Note: the PDK is modified. The flow below ran on IHP SG13G2 with a modified .lib file, in which the cells' delays, pin capacitances and power were randomly rescaled. The results are therefore not those of the original IHP SG13G2. The other PDK files (.lef, .gds, wire RC) are unchanged.

<file path="config.mk">
export PLATFORM = ihp-sg13g2
export DESIGN_NAME = rob_multi_commit_flat
export DESIGN_NICKNAME = d
export VERILOG_FILES = /design/src/rtl/rob_multi_commit_pkg.sv /design/src/rtl/rob_multi_commit_if.sv /design/src/rtl/rob_multi_commit_commit_sel.sv /design/src/rtl/rob_multi_commit.sv /design/src/flat_wrapper.sv
export SDC_FILE = /design/constraint.sdc
export NUM_CORES = 2
export LEC_CHECK = 0
export BUFFER_PORTS_ARGS = -buffer_cell sg13g2_buf_2
export CORE_MARGIN = 20
export CORE_UTILIZATION = 44
export CTS_BUF_LIST = sg13g2_buf_16
export DETAILED_ROUTE_END_ITERATION = 16
export LIB_FILES = /design/modified/sg13g2_stdcell_typ_1p20V_25C.lib
export PLACE_DENSITY = 0.69
export SYNTH_ARGS = -nofsm -noshare
export SYNTH_HDL_FRONTEND = slang
export SYNTH_SLANG_ARGS = --single-unit
</file>
<file path="constraint.sdc">
create_clock -name clk -period 2.5 [get_ports clk]
set_input_delay 0.5 -clock clk [delete_from_list [all_inputs] [get_ports clk]]
set_output_delay 0.5 -clock clk [all_outputs]
set_load 0.02 [all_outputs]
</file>
<file path="src/rtl/rob_multi_commit_pkg.sv">
// Shared types for the reorder buffer: tag, pc/opcode info and entry layout.
package rob_multi_commit_pkg;

    localparam int ROB_DEPTH = 16;
    localparam int ROB_TAG_W = $clog2(ROB_DEPTH);

    typedef logic [ROB_TAG_W-1:0] rob_tag_t;

    typedef struct packed {
        logic [31:0] pc;
        logic [6:0]  opcode;
    } pci_t;

    typedef struct packed {
        logic        valid;
        logic        rdy;
        logic [31:0] data;
        pci_t        pc_info;
    } rob_entry_t;

endpackage

</file>
<file path="src/rtl/rob_multi_commit_if.sv">
// Dispatch / writeback / flush / commit bundle of the reorder buffer.
// Perf counter signals exist only when ROB_PERF_CNT_EN is defined.
interface rob_multi_commit_if
    import rob_multi_commit_pkg::*;
#(
    parameter int DATA_W   = 32,
    parameter int DEPTH    = ROB_DEPTH,
    parameter int NUM_WB   = 3,
    parameter int COMMIT_W = 2
) ();
    localparam int TAG_W = $clog2(DEPTH);

    logic                               alloc_valid;
    pci_t                               alloc_pci;
    logic                               alloc_ready;
    logic [TAG_W-1:0]                   alloc_tag;
    logic [NUM_WB-1:0]                  wb_valid;
    logic [NUM_WB-1:0][TAG_W-1:0]       wb_tag;
    logic [NUM_WB-1:0][DATA_W-1:0]      wb_data;
    logic                               flush_valid;
    logic [TAG_W-1:0]                   flush_tag;
    logic [COMMIT_W-1:0]                commit_valid;
    logic [COMMIT_W-1:0][TAG_W-1:0]     commit_tag;
    logic [COMMIT_W-1:0][DATA_W-1:0]    commit_data;
    pci_t [COMMIT_W-1:0]                commit_pci;
    logic [TAG_W:0]                     count;
    logic                               empty;
`ifdef ROB_PERF_CNT_EN
    logic [31:0]                        perf_commits;
    logic [31:0]                        perf_full_stalls;

    modport master (
        output alloc_valid, alloc_pci, wb_valid, wb_tag, wb_data, flush_valid, flush_tag,
        input  alloc_ready, alloc_tag, commit_valid, commit_tag, commit_data, commit_pci,
               count, empty, perf_commits, perf_full_stalls
    );
    modport slave (
        input  alloc_valid, alloc_pci, wb_valid, wb_tag, wb_data, flush_valid, flush_tag,
        output alloc_ready, alloc_tag, commit_valid, commit_tag, commit_data, commit_pci,
               count, empty, perf_commits, perf_full_stalls
    );
`else
    modport master (
        output alloc_valid, alloc_pci, wb_valid, wb_tag, wb_data, flush_valid, flush_tag,
        input  alloc_ready, alloc_tag, commit_valid, commit_tag, commit_data, commit_pci,
               count, empty
    );
    modport slave (
        input  alloc_valid, alloc_pci, wb_valid, wb_tag, wb_data, flush_valid, flush_tag,
        output alloc_ready, alloc_tag, commit_valid, commit_tag, commit_data, commit_pci,
               count, empty
    );
`endif

endinterface

</file>
<file path="src/rtl/rob_multi_commit_commit_sel.sv">
// Retirement selector: head-relative ready vector -> contiguous commit mask and retire count.
module rob_commit_sel #(
    parameter int COMMIT_W = 2,
    parameter int NC_W     = $clog2(COMMIT_W + 1)
) (
    input  logic [COMMIT_W-1:0] i_rdy_vec,
    output logic [COMMIT_W-1:0] o_commit_valid,
    output logic [NC_W-1:0]     o_ncommit
);

    logic w_run;

    always_comb begin
        w_run          = 1'b1;
        o_commit_valid = '0;
        o_ncommit      = '0;
        for (int i = 0; i < COMMIT_W; i++) begin
            w_run             = w_run & i_rdy_vec[i];
            o_commit_valid[i] = w_run;
            if (w_run) o_ncommit = NC_W'(i + 1);
        end
    end

endmodule

</file>
<file path="src/rtl/rob_multi_commit.sv">
// Reorder buffer: in-order alloc, out-of-order writeback, in-order multi-commit, mispredict squash.
// Optional ROB_PERF_CNT_EN adds retired-entry and full-stall counters.
module rob_multi_commit
    import rob_multi_commit_pkg::*;
#(
    parameter int DATA_W   = 32,
    parameter int DEPTH    = ROB_DEPTH,
    parameter int NUM_WB   = 3,
    parameter int COMMIT_W = 2
) (
    input logic               clk,
    input logic               rst,
    rob_multi_commit_if.slave rob_if
);

    localparam int             TAG_W    = $clog2(DEPTH);
    localparam int             NC_W     = $clog2(COMMIT_W + 1);
    localparam logic [TAG_W:0] FULL_CNT = (TAG_W + 1)'(DEPTH);

    logic [DEPTH-1:0]  r_valid;
    logic [DEPTH-1:0]  r_rdy;
    logic [DATA_W-1:0] r_data [DEPTH];
    pci_t              r_pci  [DEPTH];
    logic [TAG_W-1:0]  r_head;
    logic [TAG_W-1:0]  r_tail;
    logic [TAG_W:0]    r_count;

    logic              w_alloc_ready;
    logic              w_fire;
    logic [TAG_W-1:0]  w_slot [COMMIT_W];
    logic [COMMIT_W-1:0] w_rdy_vec;
    logic [COMMIT_W-1:0] w_commit_valid;
    logic [NC_W-1:0]   w_ncommit;
    logic [TAG_W-1:0]  w_keep_len;
    logic [DEPTH-1:0]  w_squash;
    logic              w_wb_dup;

    assign w_alloc_ready = (r_count != FULL_CNT) && !rob_if.flush_valid;
    assign w_fire        = rob_if.alloc_valid && w_alloc_ready;
    assign w_keep_len    = rob_if.flush_tag - r_head;

    for (genvar i = 0; i < COMMIT_W; i++) begin : g_slot
        assign w_slot[i]              = r_head + TAG_W'(i);
        assign w_rdy_vec[i]           = r_valid[w_slot[i]] & r_rdy[w_slot[i]];
        assign rob_if.commit_tag[i]   = w_slot[i];
        assign rob_if.commit_data[i]  = r_data[w_slot[i]];
        assign rob_if.commit_pci[i]   = r_pci[w_slot[i]];
    end

    // Age is measured from head, so "younger than flush_tag" survives pointer wrap.
    for (genvar j = 0; j < DEPTH; j++) begin : g_squash
        assign w_squash[j] = rob_if.flush_valid &&
                             (TAG_W'(TAG_W'(j) - r_head) > w_keep_len);
    end

    rob_commit_sel #(
        .COMMIT_W (COMMIT_W),
        .NC_W     (NC_W)
    ) u_commit_sel (
        .i_rdy_vec      (w_rdy_vec),
        .o_commit_valid (w_commit_valid),
        .o_ncommit      (w_ncommit)
    );

    always_comb begin
        w_wb_dup = 1'b0;
        for (int a = 0; a < NUM_WB; a++) begin
            for (int b = a + 1; b < NUM_WB; b++) begin
                if (rob_if.wb_valid[a] && rob_if.wb_valid[b] &&
                    rob_if.wb_tag[a] == rob_if.wb_tag[b]) w_wb_dup = 1'b1;
            end
        end
    end

    a_wb_dup: assert property (@(posedge clk) disable iff (rst) !w_wb_dup);

    // Later assignments win: writeback, then commit clear, then squash, then alloc.
    always_ff @(posedge clk) begin
        if (rst) begin
            r_valid <= '0;
            r_rdy   <= '0;
            r_head  <= '0;
            r_tail  <= '0;
            r_count <= '0;
        end else begin
            for (int j = 0; j < DEPTH; j++) begin
                for (int c = 0; c < NUM_WB; c++) begin
                    if (rob_if.wb_valid[c] && rob_if.wb_tag[c] == TAG_W'(j) && r_valid[j]) begin
                        r_data[j] <= rob_if.wb_data[c];
                        r_rdy[j]  <= 1'b1;
                    end
                end
            end
            for (int i = 0; i < COMMIT_W; i++) begin
                if (w_commit_valid[i]) begin
                    r_valid[w_slot[i]] <= 1'b0;
                    r_rdy[w_slot[i]]   <= 1'b0;
                end
            end
            for (int j = 0; j < DEPTH; j++) begin
                if (w_squash[j]) begin
                    r_valid[j] <= 1'b0;
                    r_rdy[j]   <= 1'b0;
                end
            end
            if (w_fire) begin
                r_valid[r_tail] <= 1'b1;
                r_rdy[r_tail]   <= 1'b0;
                r_pci[r_tail]   <= rob_if.alloc_pci;
            end
            r_head <= r_head + TAG_W'(w_ncommit);
            if (rob_if.flush_valid) begin
                r_tail  <= rob_if.flush_tag + 1'b1;
                r_count <= {1'b0, w_keep_len} + 1'b1 - (TAG_W + 1)'(w_ncommit);
            end else begin
                if (w_fire) r_tail <= r_tail + 1'b1;
                r_count <= r_count + (TAG_W + 1)'(w_fire) - (TAG_W + 1)'(w_ncommit);
            end
        end
    end

    assign rob_if.alloc_ready  = w_alloc_ready;
    assign rob_if.alloc_tag    = r_tail;
    assign rob_if.commit_valid = w_commit_valid;
    assign rob_if.count        = r_count;
    assign rob_if.empty        = (r_count == '0);

`ifdef ROB_PERF_CNT_EN
    logic [31:0] r_perf_commits;
    logic [31:0] r_perf_full_stalls;

    always_ff @(posedge clk) begin
        if (rst) begin
            r_perf_commits     <= '0;
            r_perf_full_stalls <= '0;
        end else begin
            r_perf_commits <= r_perf_commits + 32'(w_ncommit);
            if (rob_if.alloc_valid && !w_alloc_ready)
                r_perf_full_stalls <= r_perf_full_stalls + 32'd1;
        end
    end

    assign rob_if.perf_commits     = r_perf_commits;
    assign rob_if.perf_full_stalls = r_perf_full_stalls;
`endif

endmodule

</file>
<file path="src/flat_wrapper.sv">
// flat-port wrapper written by rule: the top's interface ports become plain ports
module rob_multi_commit_flat import rob_multi_commit_pkg::*;
#(
    parameter int DATA_W   = 32,
    parameter int DEPTH    = ROB_DEPTH,
    parameter int NUM_WB   = 3,
    parameter int COMMIT_W = 2
)
  (clk, rst, rob_if_alloc_valid, rob_if_alloc_pci, rob_if_wb_valid, rob_if_wb_tag, rob_if_wb_data, rob_if_flush_valid, rob_if_flush_tag, rob_if_alloc_ready, rob_if_alloc_tag, rob_if_commit_valid, rob_if_commit_tag, rob_if_commit_data, rob_if_commit_pci, rob_if_count, rob_if_empty);
  rob_multi_commit_if #(.DATA_W(DATA_W), .DEPTH(DEPTH), .NUM_WB(NUM_WB), .COMMIT_W(COMMIT_W)) rob_if_i ();
  input logic clk;
  input logic rst;
  input wire logic [$bits(rob_if_i.alloc_valid)-1:0] rob_if_alloc_valid;
  input wire logic [$bits(rob_if_i.alloc_pci)-1:0] rob_if_alloc_pci;
  input wire logic [$bits(rob_if_i.wb_valid)-1:0] rob_if_wb_valid;
  input wire logic [$bits(rob_if_i.wb_tag)-1:0] rob_if_wb_tag;
  input wire logic [$bits(rob_if_i.wb_data)-1:0] rob_if_wb_data;
  input wire logic [$bits(rob_if_i.flush_valid)-1:0] rob_if_flush_valid;
  input wire logic [$bits(rob_if_i.flush_tag)-1:0] rob_if_flush_tag;
  output wire logic [$bits(rob_if_i.alloc_ready)-1:0] rob_if_alloc_ready;
  output wire logic [$bits(rob_if_i.alloc_tag)-1:0] rob_if_alloc_tag;
  output wire logic [$bits(rob_if_i.commit_valid)-1:0] rob_if_commit_valid;
  output wire logic [$bits(rob_if_i.commit_tag)-1:0] rob_if_commit_tag;
  output wire logic [$bits(rob_if_i.commit_data)-1:0] rob_if_commit_data;
  output wire logic [$bits(rob_if_i.commit_pci)-1:0] rob_if_commit_pci;
  output wire logic [$bits(rob_if_i.count)-1:0] rob_if_count;
  output wire logic [$bits(rob_if_i.empty)-1:0] rob_if_empty;
  assign rob_if_i.alloc_valid = rob_if_alloc_valid;
  assign rob_if_i.alloc_pci = rob_if_alloc_pci;
  assign rob_if_i.wb_valid = rob_if_wb_valid;
  assign rob_if_i.wb_tag = rob_if_wb_tag;
  assign rob_if_i.wb_data = rob_if_wb_data;
  assign rob_if_i.flush_valid = rob_if_flush_valid;
  assign rob_if_i.flush_tag = rob_if_flush_tag;
  assign rob_if_alloc_ready = rob_if_i.alloc_ready;
  assign rob_if_alloc_tag = rob_if_i.alloc_tag;
  assign rob_if_commit_valid = rob_if_i.commit_valid;
  assign rob_if_commit_tag = rob_if_i.commit_tag;
  assign rob_if_commit_data = rob_if_i.commit_data;
  assign rob_if_commit_pci = rob_if_i.commit_pci;
  assign rob_if_count = rob_if_i.count;
  assign rob_if_empty = rob_if_i.empty;
  rob_multi_commit #(.DATA_W(DATA_W), .DEPTH(DEPTH), .NUM_WB(NUM_WB), .COMMIT_W(COMMIT_W)) u_core (.clk(clk), .rst(rst), .rob_if(rob_if_i));
endmodule
</file>
<file path="ihp-sg13g2_excerpts/config.mk">
# Some lines of ihp-sg13g2/config.mk
# A value set with ?= is a default, which the design's own settings replace.
export DONT_USE_CELLS += \
sg13g2_lgcp_1 \
sg13g2_sighold \
sg13g2_slgcp_1 \
sg13g2_dfrbp_2
export CORE_MARGIN ?= 17.5
export PLACE_DENSITY ?= 0.65
export MIN_ROUTING_LAYER    ?= Metal2
export MAX_ROUTING_LAYER    ?= Metal5
</file>
<file path="ihp-sg13g2_excerpts/tech.lef">
# Some lines of ihp-sg13g2/lef/sg13g2_tech.lef
LAYER Metal2
  TYPE ROUTING ;
  DIRECTION VERTICAL ;
  PITCH 0.48 ;
  WIDTH 0.20 ;
END Metal2
LAYER Metal3
  TYPE ROUTING ;
  DIRECTION HORIZONTAL ;
  PITCH 0.42 ;
  WIDTH 0.20 ;
END Metal3
LAYER Metal4
  TYPE ROUTING ;
  DIRECTION VERTICAL ;
  PITCH 0.48 ;
  WIDTH 0.20 ;
END Metal4
LAYER Metal5
  TYPE ROUTING ;
  DIRECTION HORIZONTAL ;
  PITCH 0.42 ;
  WIDTH 0.20 ;
END Metal5
# Some lines of ihp-sg13g2/lef/sg13g2_stdcell.lef
SITE CoreSite
  CLASS CORE ;
  SIZE 0.48 BY 3.78 ;
END CoreSite
</file>
<file path="ihp-sg13g2_excerpts/setRC.tcl">
# Some lines of ihp-sg13g2/setRC.tcl
# kohm/um and pF/um, for estimates until the routed wires are extracted.
set_layer_rc -layer Metal2 -resistance 2.53519E-03 -capacitance 1.69121E-04
set_layer_rc -layer Metal3 -resistance 1.54329E-03 -capacitance 1.82832E-04
set_layer_rc -layer Metal4 -resistance 6.31424E-04 -capacitance 1.66454E-04
set_layer_rc -layer Metal5 -resistance 6.84051E-04 -capacitance 8.57431E-05
set_wire_rc -signal -resistance 2.07259E-03 -capacitance 1.73072E-04
set_wire_rc -clock -resistance 2.48603E-03 -capacitance 1.44812E-04
</file>
<file path="ihp-sg13g2_excerpts/modified/cells.lib">
/* Modified .lib (not the original IHP SG13G2 values) */
/* An excerpt, not the whole library; the values are the modified ones that the flow read. It holds,
   for a selection of cell families, the type with the most total area after synthesis. It also
   covers part of the worst setup path after layout. Delay tables are given for some arcs of that
   path, cut to the rows and columns near its slews and loads. Where several tables fit an arc's
   edges, the slowest sets its delay; tables that set no delay on this path are left out. Further
   tables are examples, with their first few index points only. Everything else is left out. */
/* /design/modified/sg13g2_stdcell_typ_1p20V_25C.lib (modified) */
library (sg13g2_stdcell_typ_1p20V_25C) {
  delay_model : table_lookup;
  capacitive_load_unit (1,pf);
  leakage_power_unit : "1pW";
  time_unit : "1ns";
  voltage_unit : "1V";
  input_threshold_pct_fall : 50;
  input_threshold_pct_rise : 50;
  nom_voltage : 1.2;
  output_threshold_pct_fall : 50;
  output_threshold_pct_rise : 50;
  slew_lower_threshold_pct_fall : 20;
  slew_lower_threshold_pct_rise : 20;
  slew_upper_threshold_pct_fall : 80;
  slew_upper_threshold_pct_rise : 80;
  power_lut_template (POWER_7x7ds1) {
    variable_1 : input_transition_time;
    variable_2 : total_output_net_capacitance;
  }
  lu_table_template (TIMING_DELAY_7x7ds1) {
    variable_1 : input_net_transition;
    variable_2 : total_output_net_capacitance;
  }
  power_lut_template (passive_POWER_7x1ds1) {
    variable_1 : input_transition_time;
  }
  cell (sg13g2_a21oi_1) {
    area : 9.072;
    cell_leakage_power : 109.898;
    pin (Y) {
      direction : "output";
      function : "!((A1*A2)+B1)";
      max_capacitance : 0.3;
    }
    pin (A1) {
      direction : "input";
      capacitance : 0.00304406;
      rise_capacitance : 0.00301578;
      fall_capacitance : 0.00307234;
    }
    pin (A2) {
      direction : "input";
      capacitance : 0.00307998;
      rise_capacitance : 0.00312678;
      fall_capacitance : 0.00303319;
    }
    pin (B1) {
      direction : "input";
      capacitance : 0.00290707;
      rise_capacitance : 0.00297829;
      fall_capacitance : 0.00283587;
    }
  }
  cell (sg13g2_a221oi_1) {
    area : 14.5152;
    pin (Y) {
      direction : "output";
      function : "!((A1*A2)+(B1*B2)+C1)";
      max_capacitance : 0.3;
      timing () {
        related_pin : "A2";
        timing_sense : negative_unate;
        timing_type : combinational;
        when : "(A1 * B1 * !B2 * !C1)";
        cell_rise (TIMING_DELAY_7x7ds1) {
          index_1 ("0.0186, 0.0966, 0.174");
          index_2 ("0.001, 0.0234");
          values ( \
            "0.136414, 0.366021", \
            "0.171221, 0.402273", \
            "0.194867, 0.429205" \
          );
        }
      }
    }
    pin (A1) {
      direction : "input";
      capacitance : 0.00299622;
      rise_capacitance : 0.00297066;
      fall_capacitance : 0.00302177;
    }
    pin (A2) {
      direction : "input";
      capacitance : 0.00303249;
      rise_capacitance : 0.00308127;
      fall_capacitance : 0.00298373;
    }
    pin (B1) {
      direction : "input";
      capacitance : 0.00295378;
      rise_capacitance : 0.00294537;
      fall_capacitance : 0.00296218;
    }
    pin (B2) {
      direction : "input";
      capacitance : 0.0030508;
      rise_capacitance : 0.0031161;
      fall_capacitance : 0.0029855;
    }
    pin (C1) {
      direction : "input";
      capacitance : 0.00288446;
      rise_capacitance : 0.0029627;
      fall_capacitance : 0.00280621;
    }
  }
  cell (sg13g2_and2_1) {
    area : 9.072;
    cell_leakage_power : 132.106;
    pin (X) {
      direction : "output";
      function : "(A*B)";
      max_capacitance : 0.3;
      timing () {
        related_pin : "A";
        timing_sense : positive_unate;
        timing_type : combinational;
        cell_rise (TIMING_DELAY_7x7ds1) {
          index_1 ("0.0186, 0.0966");
          index_2 ("0.001, 0.0234");
          values ( \
            "0.0503861, 0.102662", \
            "0.0748503, 0.127866" \
          );
        }
      }
    }
    pin (A) {
      direction : "input";
      capacitance : 0.00221203;
      rise_capacitance : 0.0022136;
      fall_capacitance : 0.00221044;
    }
    pin (B) {
      direction : "input";
      capacitance : 0.00220642;
      rise_capacitance : 0.00225286;
      fall_capacitance : 0.00215998;
    }
  }
  cell (sg13g2_buf_1) {
    area : 7.2576;
    cell_leakage_power : 130.174;
    pin (X) {
      direction : "output";
      function : "A";
      max_capacitance : 0.3;
    }
    pin (A) {
      direction : "input";
      capacitance : 0.00210495;
      rise_capacitance : 0.00213224;
      fall_capacitance : 0.00207767;
    }
  }
  cell (sg13g2_buf_16) {
    area : 45.36;
    pin (X) {
      direction : "output";
      function : "A";
      max_capacitance : 4.8;
      timing () {
        related_pin : "A";
        timing_sense : positive_unate;
        timing_type : combinational;
        cell_rise (TIMING_DELAY_7x7ds1) {
          index_1 ("0.0966, 0.174");
          index_2 ("0.001, 0.3744");
          values ( \
            "0.0786324, 0.141772", \
            "0.0991418, 0.163975" \
          );
        }
      }
    }
    pin (A) {
      direction : "input";
      capacitance : 0.0158564;
      rise_capacitance : 0.0161223;
      fall_capacitance : 0.0155905;
    }
  }
  cell (sg13g2_buf_2) {
    area : 9.072;
    pin (X) {
      direction : "output";
      function : "A";
      max_capacitance : 0.6;
      timing () {
        related_pin : "A";
        timing_sense : positive_unate;
        timing_type : combinational;
        cell_rise (TIMING_DELAY_7x7ds1) {
          index_1 ("0.0186, 0.0966, 0.174, 0.3294, 0.6408, 1.263");
          index_2 ("0.001, 0.0468, 0.078, 0.1296");
          values ( \
            "0.0470974, 0.10601, 0.142772, 0.203211", \
            "0.0785471, 0.138367, 0.17509, 0.235486", \
            "0.0988957, 0.15996, 0.196739, 0.257211", \
            "0.128345, 0.192962, 0.229142, 0.289262", \
            "0.168787, 0.241709, 0.277509, 0.337027", \
            "0.223516, 0.309508, 0.346007, 0.405124" \
          );
        }
      }
    }
    pin (A) {
      direction : "input";
      capacitance : 0.00243591;
      rise_capacitance : 0.00247659;
      fall_capacitance : 0.00239523;
    }
  }
  cell (sg13g2_dfrbpq_1) {
    area : 48.9888;
    cell_leakage_power : 587.093;
    pin (Q) {
      direction : "output";
      function : "IQ";
      max_capacitance : 0.3;
    }
    pin (CLK) {
      direction : "input";
      capacitance : 0.00249271;
      rise_capacitance : 0.00267242;
      fall_capacitance : 0.00228306;
      internal_power () {
        rise_power (passive_POWER_7x1ds1) {
          index_1 ("0.0186, 0.0966");
          values ( \
            "0.0229773, 0.0221738" \
          );
        }
      }
    }
    pin (D) {
      direction : "input";
      capacitance : 0.00127766;
      rise_capacitance : 0.00126858;
      fall_capacitance : 0.00128675;
    }
    pin (RESET_B) {
      direction : "input";
      capacitance : 0.00457799;
      rise_capacitance : 0.00458693;
      fall_capacitance : 0.00457054;
    }
    ff (IQ,IQN) {
      clear : "RESET_B'";
      clocked_on : "CLK";
      next_state : "D";
    }
  }
  cell (sg13g2_dfrbpq_2) {
    area : 50.8032;
    pin (Q) {
      direction : "output";
      function : "IQ";
      max_capacitance : 0.6;
      timing () {
        related_pin : "CLK";
        timing_sense : non_unate;
        timing_type : rising_edge;
        cell_rise (TIMING_DELAY_7x7ds1) {
          index_1 ("0.0186, 0.0966");
          index_2 ("0.001, 0.0468, 0.078");
          values ( \
            "0.137333, 0.196181, 0.231899", \
            "0.168123, 0.226964, 0.262655" \
          );
        }
      }
    }
    pin (CLK) {
      direction : "input";
      capacitance : 0.00250115;
      rise_capacitance : 0.00268116;
      fall_capacitance : 0.00229114;
    }
    pin (D) {
      direction : "input";
      capacitance : 0.00128095;
      rise_capacitance : 0.001272;
      fall_capacitance : 0.00128992;
    }
    pin (RESET_B) {
      direction : "input";
      capacitance : 0.00461765;
      rise_capacitance : 0.00462697;
      fall_capacitance : 0.00460988;
    }
    ff (IQ,IQN) {
      clear : "RESET_B'";
      clocked_on : "CLK";
      next_state : "D";
    }
  }
  cell (sg13g2_inv_1) {
    area : 5.4432;
    cell_leakage_power : 65.5233;
    pin (Y) {
      direction : "output";
      function : "!(A)";
      max_capacitance : 0.3;
      timing () {
        related_pin : "A";
        timing_sense : negative_unate;
        timing_type : combinational;
        cell_rise (TIMING_DELAY_7x7ds1) {
          index_1 ("0.0186, 0.0966, 0.174");
          index_2 ("0.001, 0.0234, 0.039");
          values ( \
            "0.0273511, 0.112913, 0.170422", \
            "0.0529784, 0.169414, 0.229215", \
            "0.0657809, 0.21417, 0.280945" \
          );
        }
      }
    }
    pin (A) {
      direction : "input";
      capacitance : 0.00252336;
      rise_capacitance : 0.0025689;
      fall_capacitance : 0.00247782;
    }
  }
  cell (sg13g2_mux2_1) {
    area : 18.144;
    pin (X) {
      direction : "output";
      function : "(!S*A0)+(S*A1)";
      max_capacitance : 0.3;
      timing () {
        related_pin : "A1";
        timing_sense : positive_unate;
        timing_type : combinational;
        cell_rise (TIMING_DELAY_7x7ds1) {
          index_1 ("0.0186, 0.0966");
          index_2 ("0.001, 0.0234, 0.039");
          values ( \
            "0.0872931, 0.173675, 0.225169", \
            "0.126118, 0.214431, 0.266109" \
          );
        }
      }
    }
    pin (A0) {
      direction : "input";
      capacitance : 0.00247469;
      rise_capacitance : 0.00251248;
      fall_capacitance : 0.00243689;
    }
    pin (A1) {
      direction : "input";
      capacitance : 0.0025673;
      rise_capacitance : 0.00260494;
      fall_capacitance : 0.00252966;
    }
    pin (S) {
      direction : "input";
      capacitance : 0.00449478;
      rise_capacitance : 0.00453597;
      fall_capacitance : 0.00445359;
    }
  }
  cell (sg13g2_mux4_1) {
    area : 38.1024;
    cell_leakage_power : 781.158;
    pin (X) {
      direction : "output";
      function : "(A0*(!S0*!S1))+(A1*(S0*!S1))+(A2*(!S0*S1))+(A3*(S0*S1))";
      max_capacitance : 0.3;
      internal_power () {
        related_pin : "S1";
        rise_power (POWER_7x7ds1) {
          index_1 ("0.0186, 0.0966, 0.174");
          index_2 ("0.001, 0.0234");
          values ( \
            "0.00944432, 0.0098243", \
            "0.00981693, 0.0102772", \
            "0.0101623, 0.0105104" \
          );
        }
      }
    }
    pin (A0) {
      direction : "input";
      capacitance : 0.00247634;
      rise_capacitance : 0.00251503;
      fall_capacitance : 0.00243764;
    }
    pin (A1) {
      direction : "input";
      capacitance : 0.00245617;
      rise_capacitance : 0.00249249;
      fall_capacitance : 0.00241986;
    }
    pin (A2) {
      direction : "input";
      capacitance : 0.00247513;
      rise_capacitance : 0.00251229;
      fall_capacitance : 0.00243798;
    }
    pin (A3) {
      direction : "input";
      capacitance : 0.0025301;
      rise_capacitance : 0.00256622;
      fall_capacitance : 0.00249398;
    }
    pin (S0) {
      direction : "input";
      capacitance : 0.00734141;
      rise_capacitance : 0.00874929;
      fall_capacitance : 0.00593354;
    }
    pin (S1) {
      direction : "input";
      capacitance : 0.00446606;
      rise_capacitance : 0.00451524;
      fall_capacitance : 0.00441689;
    }
  }
  cell (sg13g2_nand2_1) {
    area : 7.2576;
    cell_leakage_power : 66.6214;
    pin (Y) {
      direction : "output";
      function : "!(A*B)";
      max_capacitance : 0.3;
    }
    pin (A) {
      direction : "input";
      capacitance : 0.00239532;
      rise_capacitance : 0.00242994;
      fall_capacitance : 0.0023607;
    }
    pin (B) {
      direction : "input";
      capacitance : 0.00247184;
      rise_capacitance : 0.0025697;
      fall_capacitance : 0.00237397;
    }
  }
  cell (sg13g2_nand2b_1) {
    area : 9.072;
    pin (Y) {
      direction : "output";
      function : "!(!A_N*B)";
      max_capacitance : 0.3;
      timing () {
        related_pin : "A_N";
        timing_sense : positive_unate;
        timing_type : combinational;
        cell_rise (TIMING_DELAY_7x7ds1) {
          index_1 ("0.0186, 0.0966");
          index_2 ("0.001, 0.0234");
          values ( \
            "0.0708423, 0.159886", \
            "0.1162, 0.20602" \
          );
        }
      }
    }
    pin (A_N) {
      direction : "input";
      capacitance : 0.00186101;
      rise_capacitance : 0.00188584;
      fall_capacitance : 0.00183618;
    }
    pin (B) {
      direction : "input";
      capacitance : 0.00251106;
      rise_capacitance : 0.00260928;
      fall_capacitance : 0.00241284;
    }
  }
  cell (sg13g2_nor2_1) {
    area : 7.2576;
    cell_leakage_power : 131.848;
    pin (Y) {
      direction : "output";
      function : "!(A+B)";
      max_capacitance : 0.3;
      timing () {
        related_pin : "A";
        timing_sense : negative_unate;
        timing_type : combinational;
        cell_rise (TIMING_DELAY_7x7ds1) {
          index_1 ("0.0186, 0.0966");
          index_2 ("0.001, 0.0234");
          values ( \
            "0.0478206, 0.197125", \
            "0.0747961, 0.232606" \
          );
        }
      }
    }
    pin (A) {
      direction : "input";
      capacitance : 0.0031319;
      rise_capacitance : 0.00310255;
      fall_capacitance : 0.00316126;
    }
    pin (B) {
      direction : "input";
      capacitance : 0.00300663;
      rise_capacitance : 0.00308255;
      fall_capacitance : 0.0029307;
    }
  }
  cell (sg13g2_o21ai_1) {
    area : 9.072;
    cell_leakage_power : 138.038;
    pin (Y) {
      direction : "output";
      function : "!((A1+A2)*B1)";
      max_capacitance : 0.3;
      timing () {
        related_pin : "B1";
        timing_sense : negative_unate;
        timing_type : combinational;
        when : "(!A1 * A2)";
        cell_fall (TIMING_DELAY_7x7ds1) {
          index_1 ("0.0186, 0.0966");
          index_2 ("0.001, 0.0234");
          values ( \
            "0.0396923, 0.163047", \
            "0.0667143, 0.214376" \
          );
        }
      }
      internal_power () {
        related_pin : "B1";
        rise_power (POWER_7x7ds1) {
          index_1 ("0.0186, 0.0966");
          index_2 ("0.001, 0.0234");
          values ( \
            "0.00255469, 0.00332939", \
            "0.00232333, 0.00297335" \
          );
        }
      }
    }
    pin (A1) {
      direction : "input";
      capacitance : 0.0030344;
      rise_capacitance : 0.00311776;
      fall_capacitance : 0.00295103;
    }
    pin (A2) {
      direction : "input";
      capacitance : 0.00300654;
      rise_capacitance : 0.00317479;
      fall_capacitance : 0.00283829;
    }
    pin (B1) {
      direction : "input";
      capacitance : 0.00288867;
      rise_capacitance : 0.00296966;
      fall_capacitance : 0.00280768;
    }
  }
  cell (sg13g2_or3_1) {
    area : 12.7008;
    cell_leakage_power : 153.623;
    pin (X) {
      direction : "output";
      function : "(A+B+C)";
      max_capacitance : 0.3;
      timing () {
        related_pin : "A";
        timing_sense : positive_unate;
        timing_type : combinational;
        cell_rise (TIMING_DELAY_7x7ds1) {
          index_1 ("0.0186, 0.0966, 0.174");
          index_2 ("0.001, 0.0234");
          values ( \
            "0.0535818, 0.109724", \
            "0.0875169, 0.143986", \
            "0.110588, 0.167964" \
          );
        }
      }
    }
    pin (A) {
      direction : "input";
      capacitance : 0.00238669;
      rise_capacitance : 0.00239643;
      fall_capacitance : 0.00237697;
    }
    pin (B) {
      direction : "input";
      capacitance : 0.00232542;
      rise_capacitance : 0.00235923;
      fall_capacitance : 0.00229161;
    }
    pin (C) {
      direction : "input";
      capacitance : 0.00221083;
      rise_capacitance : 0.00229944;
      fall_capacitance : 0.00212224;
    }
  }
  cell (sg13g2_tiehi) {
    area : 7.2576;
    cell_leakage_power : 58.0661;
    pin (L_HI) {
      direction : "output";
      function : "1";
    }
  }
  cell (sg13g2_xnor2_1) {
    area : 14.5152;
    cell_leakage_power : 268.778;
    pin (Y) {
      direction : "output";
      function : "!(A^B)";
      max_capacitance : 0.3;
      timing () {
        related_pin : "A";
        timing_sense : non_unate;
        timing_type : combinational;
        cell_rise (TIMING_DELAY_7x7ds1) {
          index_1 ("0.0186, 0.0966");
          index_2 ("0.001, 0.0234");
          values ( \
            "0.0522203, 0.178958", \
            "0.0786603, 0.20984" \
          );
        }
      }
    }
    pin (A) {
      direction : "input";
      capacitance : 0.00477852;
      rise_capacitance : 0.00480673;
      fall_capacitance : 0.00475031;
    }
    pin (B) {
      direction : "input";
      capacitance : 0.00432506;
      rise_capacitance : 0.00434317;
      fall_capacitance : 0.00430696;
    }
  }
}
</file>
Results with the modified .lib:
# Yosys cells after proc, flatten, opt, wreduce, memory -nomap -nowiden
# Memories as Yosys holds them, arrays and structs flattened. A register that Yosys moved wholly into a read port is not among the register bits.
# Index checks and enable logic that the tools add are counted.
# classes
addsub	25
order_cmp	22
n_eq_ne	46
n_mux	336
bitwise_logic	44
reduce_logical	123
# ops
op	n
$mux W32	32
$mux W1	283
$mux W16	8
$logic_and A1 B1 Y1	117
$eq A4 B4 Y1 const B	24
$and A16 B16 Y16	5
$gt A4 B4 Y1	16
$eq A4 B3 Y1 const B	12
$not A16 Y16	3
$or A1 B1 Y1	32
$sub A4 B4 Y4 const A	8
$eq A4 B2 Y1 const B	6
$bmux W1 S4	4
$mux W4	4
$or A16 B16 Y16	1
$sub A3 B4 Y4 const A	4
$lt A4 B5 Y1 const B	3
$add A4 B1 Y4 const B	3
$demux W1 S4	3
$eq A4 B1 Y1 const B	3
$ge A4 B1 Y1 const B	3
$logic_not A4 Y1	3
$sub A5 B2 Y5	2
$sub A1 B4 Y4 const A	2
12 further kinds	15
# totals
ff_bits	45
ramBits	1136
in_bits	158
output_inout_bits	163
n_memories	2
# mem_list
name	words	word_bits	rd	rd_ports_with_merged_regs	wr	line	rtl
u_core.r_pci	16	39	2	1	1	rob_multi_commit.sv:23	pci_t r_pci [DEPTH];
u_core.r_data	16	32	2	1	16	rob_multi_commit.sv:22	logic [DATA_W-1:0] r_data [DEPTH];

# Depth between registers and ports, before layout
# logic_depth
ltp_word	16
mapped_depth	15
mapped_depth_nobuf	9

# Cells and area by module
# Synthesis repeated with hierarchy kept, for this count alone.
# hier_totals
hier_cells	6852
area_unflattened_um2	135185.7
# by_module_without_submodules
module	n_inst	cells_per_inst	area_each_um2	seq_area_each_um2
rob_multi_commit	1	6847	135142.1	57855.8
rob_commit_sel	1	5	43.5	0.0

# Worst setup path before layout
# No wires, ideal clock.
# synth_path
path_type	register to output
startpoint	register u_core.r_head[1] (netlist name)
endpoint	output port rob_if_commit_data[23]
arrival_time_ps	1596
setup_slack_ps	404
path_stages_with_launch	11
n_path_buf	8
path_cell_list	dfrbpq_1 > buf_8 > buf_8 > buf_4 > buf_4 > buf_4 > buf_2 > buf_2 > buf_2 > mux4_1 > mux4_1
# synth_lines
item	line	rtl
end: declaration	flat_wrapper.sv:24	output wire logic [$bits(rob_if_i.commit_data)-1:0] rob_if_commit_data;

# Worst setup path after layout
# layout_path
startpoint	register u_core.r_head[0]
endpoint	output port rob_if_commit_pci[70]
# layout_via
elab_chain_cells	2
# layout_rtl
item	line	rtl
start: declaration	rob_multi_commit.sv:24	logic [TAG_W-1:0] r_head;
start signal: assignment	rob_multi_commit.sv:111	r_head <= r_head + TAG_W'(w_ncommit);
$add A4 B1 Y4	rob_multi_commit.sv:43	assign w_slot[i] = r_head + TAG_W'(i);
$mem_v2 Z16 W39	-	
end: declaration	flat_wrapper.sv:25	output wire logic [$bits(rob_if_i.commit_pci)-1:0] rob_if_commit_pci;
# Every way passes these cells.

# Use of the excerpt's cells after synthesis
# synth_cells_by_type
cell_type	n	area_um2
dfrbpq_1	1181	57855.8
mux4_1	587	22366.1
mux2_1	1213	22008.7
o21ai_1	580	5261.8
buf_1	609	4419.9
nand2_1	609	4419.9
a21oi_1	441	4000.8
buf_2	314	2848.6
nor2_1	299	2170.0
and2_1	112	1016.1
a221oi_1	60	870.9
nand2b_1	56	508.0
xnor2_1	21	304.8
inv_1	44	239.5
or3_1	11	139.7
buf_16	3	136.1
tiehi	1	7.3
other types (25)	824	9091.7
all cells	6965	137665.6

# Cell delays on the worst setup path of the routed design
# Extracted parasitics: loads include the wires, and delays are computed at the effective capacitance, not at the whole load.
# layout_path_start
path_type	register to output
launch_clk_at_ns	0.3448
# layout_arcs
cell_type	arc	edges	input_wire_delay_ns	input_transition_ns	fanout	load_pF	arc_delay_ns
dfrbpq_2	CLK to Q	rise to rise	0.0000	0.0192	7	0.0637	0.2138
buf_16	A to X	rise to rise	0.0036	0.1116	8	0.1005	0.0970
buf_2	A to X	rise to rise	0.0029	0.0348	5	0.0627	0.1303
buf_8	A to X	rise to rise	0.0006	0.1126	7	0.0612	0.1029
mux4_1	S1 to X	rise to rise	0.0010	0.0381	1	0.0055	0.1126
mux2_1	A1 to X	rise to rise	0.0001	0.0512	2	0.0126	0.1485
nand2b_1	A_N to Y	rise to rise	0.0001	0.0782	1	0.0041	0.1178
o21ai_1	B1 to Y	rise to fall	0.0000	0.0758	1	0.0039	0.0779
a221oi_1	A2 to Y	fall to rise	0.0000	0.0592	1	0.0232	0.3828
buf_2	A to X	rise to rise	0.0006	0.3976	1	0.0233	0.1693
# layout_capture
arrival_time_ns	1.9070
required_ns	2.0000
setup_slack_ns	0.0930

Results with the modified .lib:
==> run_summary.xml <==
<?xml version="1.0" encoding="UTF-8"?>
<metrics>
  <group name="floorplanning">
    <metric name="floorplan.initialDensity" unit="%">44.31</metric>
    <metric name="floorplan.rows" unit="">147</metric>
    <metric name="io_pins" unit="">321</metric>
    <metric name="num_tap_cells" unit="">0</metric>
    <metric name="placeable_core_region" unit="um2">310700</metric>
    <metric name="fp.dieH" unit="um">599.4</metric>
    <metric name="die_width" unit="um">599.4</metric>
    <metric name="die_area" unit="um2">359300</metric>
  </group>
  <group name="drt">
    <metric name="detailroute.wirelength.metal3" unit="um">171200</metric>
    <metric name="ant_nets" unit="">0</metric>
    <metric name="drc_errors" unit="">0</metric>
    <metric name="routed_wire_length_per_instance" unit="um">43.45</metric>
    <metric name="num_vias" unit="">63970</metric>
    <metric name="avgViaCountPerCell" unit="">7.131</metric>
    <metric name="initialDrtViolationCount" unit="">5159</metric>
    <metric name="route.metal4.wl" unit="um">29920</metric>
    <metric name="routed_wl" unit="um">389800</metric>
    <metric name="drt_pre_antenna_iters" unit="">7</metric>
    <metric name="wirelength_metal2" unit="um">186700</metric>
  </group>
  <group name="placed_design">
    <metric name="post-dp-hpwl" unit="um">301900</metric>
    <metric name="gpl.final_weighted_congestion" unit="">0.5480</metric>
    <metric name="portBuffers" unit="">320</metric>
  </group>
  <group name="cells_and_area">
    <metric name="nFillCells" unit="">16530</metric>
    <metric name="layout_common_cells" unit="">1213 x sg13g2_mux2_1, 1181 x sg13g2_tiehi, 1178 x sg13g2_dfrbpq_1</metric>
    <metric name="final_common_cell" unit="">sg13g2_mux2_1</metric>
    <metric name="design.final.nets" unit="">9118</metric>
    <metric name="layout-area-overhead-vs-synth" unit="%">17.71</metric>
    <metric name="drive_gt1_share" unit="%">11.62</metric>
    <metric name="antenna-diode-count" unit="">0</metric>
  </group>
  <group name="min_path">
    <metric name="hold_path.class" unit="">reg2reg</metric>
  </group>
  <group name="power_and_ir_drop">
    <metric name="power.static_leakage" unit="nW">10940</metric>
    <metric name="power_density" unit="nW/um2">583.2</metric>
    <metric name="seq_power_share" unit="%">62.3</metric>
    <metric name="p_total" unit="W">0.09452</metric>
    <metric name="worst_ir_drop_vdd" unit="uV">12330</metric>
    <metric name="power.net_switching" unit="W">0.009093</metric>
    <metric name="p_int" unit="W">0.08542</metric>
    <metric name="p_comb_share" unit="%">6.4</metric>
    <metric name="power.share.clock" unit="%">31.3</metric>
    <metric name="power.switching_fraction" unit="%">9.620</metric>
  </group>
  <group name="synth">
    <metric name="synth_warnings" unit="">1</metric>
    <metric name="synth_cells" unit="">6965</metric>
    <metric name="post_synth_num_cell_types" unit="">42</metric>
    <metric name="mapped_cell_area" unit="um2">137700</metric>
    <metric name="yosysSeqAreaShare" unit="%">42.03</metric>
    <metric name="syn_area_per_cell" unit="um2">19.77</metric>
    <metric name="synth-seq-cells" unit="">1181</metric>
  </group>
  <group name="grt">
    <metric name="via_count_of_the_first_global_routing_pass" unit="">62210</metric>
    <metric name="grt_antenna_before_repair" unit="">4</metric>
    <metric name="grt_overflow_total" unit="">0</metric>
    <metric name="grt_pass1_wl" unit="um">546300</metric>
    <metric name="grt_max_degree" unit="">17</metric>
    <metric name="global_route.usage.total" unit="%">13.40</metric>
  </group>
  <group name="timing">
    <metric name="timing.clock.skew" unit="ps">15.79</metric>
    <metric name="rsz_0062_raised_after_global_routing" unit="">true</metric>
    <metric name="fin_hold_ws" unit="ps">278.3</metric>
    <metric name="setup_viol" unit="">0</metric>
    <metric name="timing.final.crit_period" unit="ps">2407</metric>
    <metric name="relative_slew_margins" unit="%">77.16</metric>
    <metric name="timing_hold_violations_final" unit="">0</metric>
    <metric name="drv_slew" unit="">0</metric>
    <metric name="achievable-frequency" unit="MHz">415.5</metric>
    <metric name="finalCritPeriodShare" unit="%">96.28</metric>
    <metric name="tightest_slew" unit="ps">572.7</metric>
    <metric name="pins_over_their_fanout_limit" unit="">1</metric>
  </group>
  <group name="clocking">
    <metric name="cts-buffers-inserted" unit="">197</metric>
    <metric name="path_clk_slew" unit="ps">20</metric>
    <metric name="deepest_clock_path_buffer_count" unit="">4</metric>
    <metric name="tritoncts" unit="">done</metric>
    <metric name="cts-root-buf" unit="">sg13g2_buf_16</metric>
    <metric name="cts-htree-levels" unit="">5</metric>
    <metric name="clock_sinks" unit="">1181</metric>
    <metric name="clk-insertion-delay-late" unit="ps">360</metric>
  </group>
  <group name="worst_setup_path">
    <metric name="endpoint_kind" unit="">output port</metric>
    <metric name="crit_path_top_delay_cell" unit="">sg13g2_a221oi_1</metric>
    <metric name="cp_data_arrival_time" unit="ps">1910</metric>
    <metric name="critical_path.max_fanout" unit="">8</metric>
    <metric name="setup.worst_path.start_class" unit="">flop</metric>
    <metric name="cp_cell_sequence" unit="">buf_16, buf_2, buf_8, mux4_1, mux2_1, nand2b_1, o21ai_1, a221oi_1, buf_2</metric>
    <metric name="path_class" unit="">reg2out</metric>
    <metric name="cp.required" unit="ps">2000</metric>
    <metric name="timing.critical_path.mode_cell" unit="">sg13g2_buf_2</metric>
    <metric name="maximum_cell_stage_delay_along_the_critical_path" unit="ps">380</metric>
  </group>
  <group name="run">
    <metric name="max_cap_viols" unit="">0</metric>
  </group>
  <group name="run_status">
    <metric name="violations_in_the_final_reports" unit="">fanout limit</metric>
    <metric name="run_status" unit="">finished, violations left</metric>
  </group>
</metrics>
[critical path, delay by kind of cell, from the launching register on]
family | cells | cell delay [ps]
buffers and inverters | 4 | 500
AO/OA/AOI/OAI | 2 | 460
multiplexers | 2 | 260
flip-flops | 1 | 210
AND/OR/NAND/NOR | 1 | 120
[Yosys cell counts]
cell type        instances  area (um2)
sg13g2_nor4_1            4       43.55
sg13g2_a22oi_1         294        3189
sg13g2_buf_4            60       870.9
sg13g2_buf_1           609        4420
sg13g2_mux2_1         1213       22010
sg13g2_and3_1           12       152.4
sg13g2_and3_2           18       228.6
sg13g2_and4_1            8       116.1
sg13g2_nor3_1           29       263.1
sg13g2_a21oi_1         441        4001
sg13g2_dfrbpq_1       1181       57860
sg13g2_a221oi_1         60       870.9
sg13g2_inv_4             2       21.77
sg13g2_nor2_2            1       10.89
sg13g2_buf_2           314        2849
sg13g2_and2_1          112        1016
sg13g2_or2_1            10       90.72
sg13g2_xor2_1            6       87.09
sg13g2_nand3b_1          6       76.20
sg13g2_mux4_1          587       22370
sg13g2_nand3_1         101       916.3
sg13g2_buf_8            22       518.9
sg13g2_inv_2             3       21.77
sg13g2_nand2_2           8       87.09
sg13g2_tiehi             1       7.258
sg13g2_inv_8             1       18.14
sg13g2_xnor2_1          21       304.8
sg13g2_nor2_1          299        2170
sg13g2_buf_16            3       136.1
sg13g2_nand2_1         609        4420
sg13g2_a21oi_2           7       101.6
sg13g2_nand2b_1         56       508.0
sg13g2_nor3_2            2       32.66
sg13g2_nor2b_1         185        1678
sg13g2_nor4_2            1       21.77
sg13g2_o21ai_1         580        5262
sg13g2_nor2b_2           2       25.40
sg13g2_or4_1             2       29.03
sg13g2_a21o_1           30       381.0
sg13g2_nand4_1          10       108.9
sg13g2_inv_1            44       239.5
sg13g2_or3_1            11       139.7
[power by group through the flow]
stage / sequential (W) / clock [W] / combinational, W
6_report: 0.0589 / 0.0296 / 0.00603
5_1_grt: 0.0590 / 0.0302 / 0.00641
4_1_cts: 0.0589 / 0.0295 / 0.00595
3_5_place_dp: 0.0592 / 0 / 0.00589
3_3_place_gp: 0.0591 / 0 / 0.00582
2_1_floorplan: 0.0588 / 0 / 0.00432
[path summary, 6_finish.rpt]
kind / from / to / slack (ps) / cells after the start
worst max-delay path: u_core.r_head[0] / rob_if_commit_pci[70] / 90 / 9
worst min-delay path: u_core.r_data[9][29] / u_core.r_data[9][29] / 280 / 2
worst max register to register: u_core.r_head[1] / u_core.r_valid[9] / 250 / 11
worst min register to register: u_core.r_data[9][29] / u_core.r_data[9][29] / 280 / 2
[flip-flops by register name (all words and copies together), names as in the netlist]
register                 flops
u_core.r_data              512
u_core.r_head                4
u_core.r_pci               624
u_core.r_rdy                16
u_core.r_valid              16
u_core.rob_if.alloc_tag      4
u_core.rob_if.count          5
[routing by layer]
layer | vias up | global-route usage [%] | share of wire (%)
Metal3 | 3305 | 21.40 | 44
Metal5 | - | 0.1835 | 0.52
Metal4 | 145 | 1.306 | 7.7
Metal1 | 29740 | - | -
Metal2 | 30790 | 31.72 | 48
[kinds of logic after synthesis]
logic type	after synthesis	synth area share, %
other cells	1	0.005272
flops	1181	42.03
compound gates	1412	10.03
xor+xnor	27	0.2847
mux	1800	32.23
buf+inv	1058	6.607
simple gates	1486	8.815
[metrics by stage]
step | util (%) | worst slack (ps) | instances | TNS, ps | instance area (um2)
5_1_grt | 52.16 | -101.8 | 8971 | -509.9 | 162100
3_5_place_dp | 48.49 | 21.81 | 8721 | 0 | 150700
3_3_place_gp | 48.49 | 37.04 | 8721 | 0 | 150700
6_report | 52.16 | 93.00 | 8971 | 0 | 162100
2_1_floorplan | - | 404.3 | 8145 | 0 | 146200
4_1_cts | 51.73 | -7.771 | 8939 | -13.03 | 160700
[area by class of cell]
class,count,area (um2),area share [%]
Multi-Input combinational cell,4725,70800,43.69
Sequential cell,1181,57860,35.70
Timing Repair Buffer,1624,15030,9.274
Clock buffer,209,9480,5.850
Tie cell,1181,8571,5.289
Inverter,50,308.4,0.1903
Clock inverter,1,10.89,0.006717
[what timing repair did]
action,CTS,global route
resized for setup,165,183
hold endpoints to repair,0,0
setup buffers,8,32
pin swaps,11,36
setup endpoints to repair,127,107
hold buffers,0,0
No activity file was read; power rests on OpenSTA's default activity.
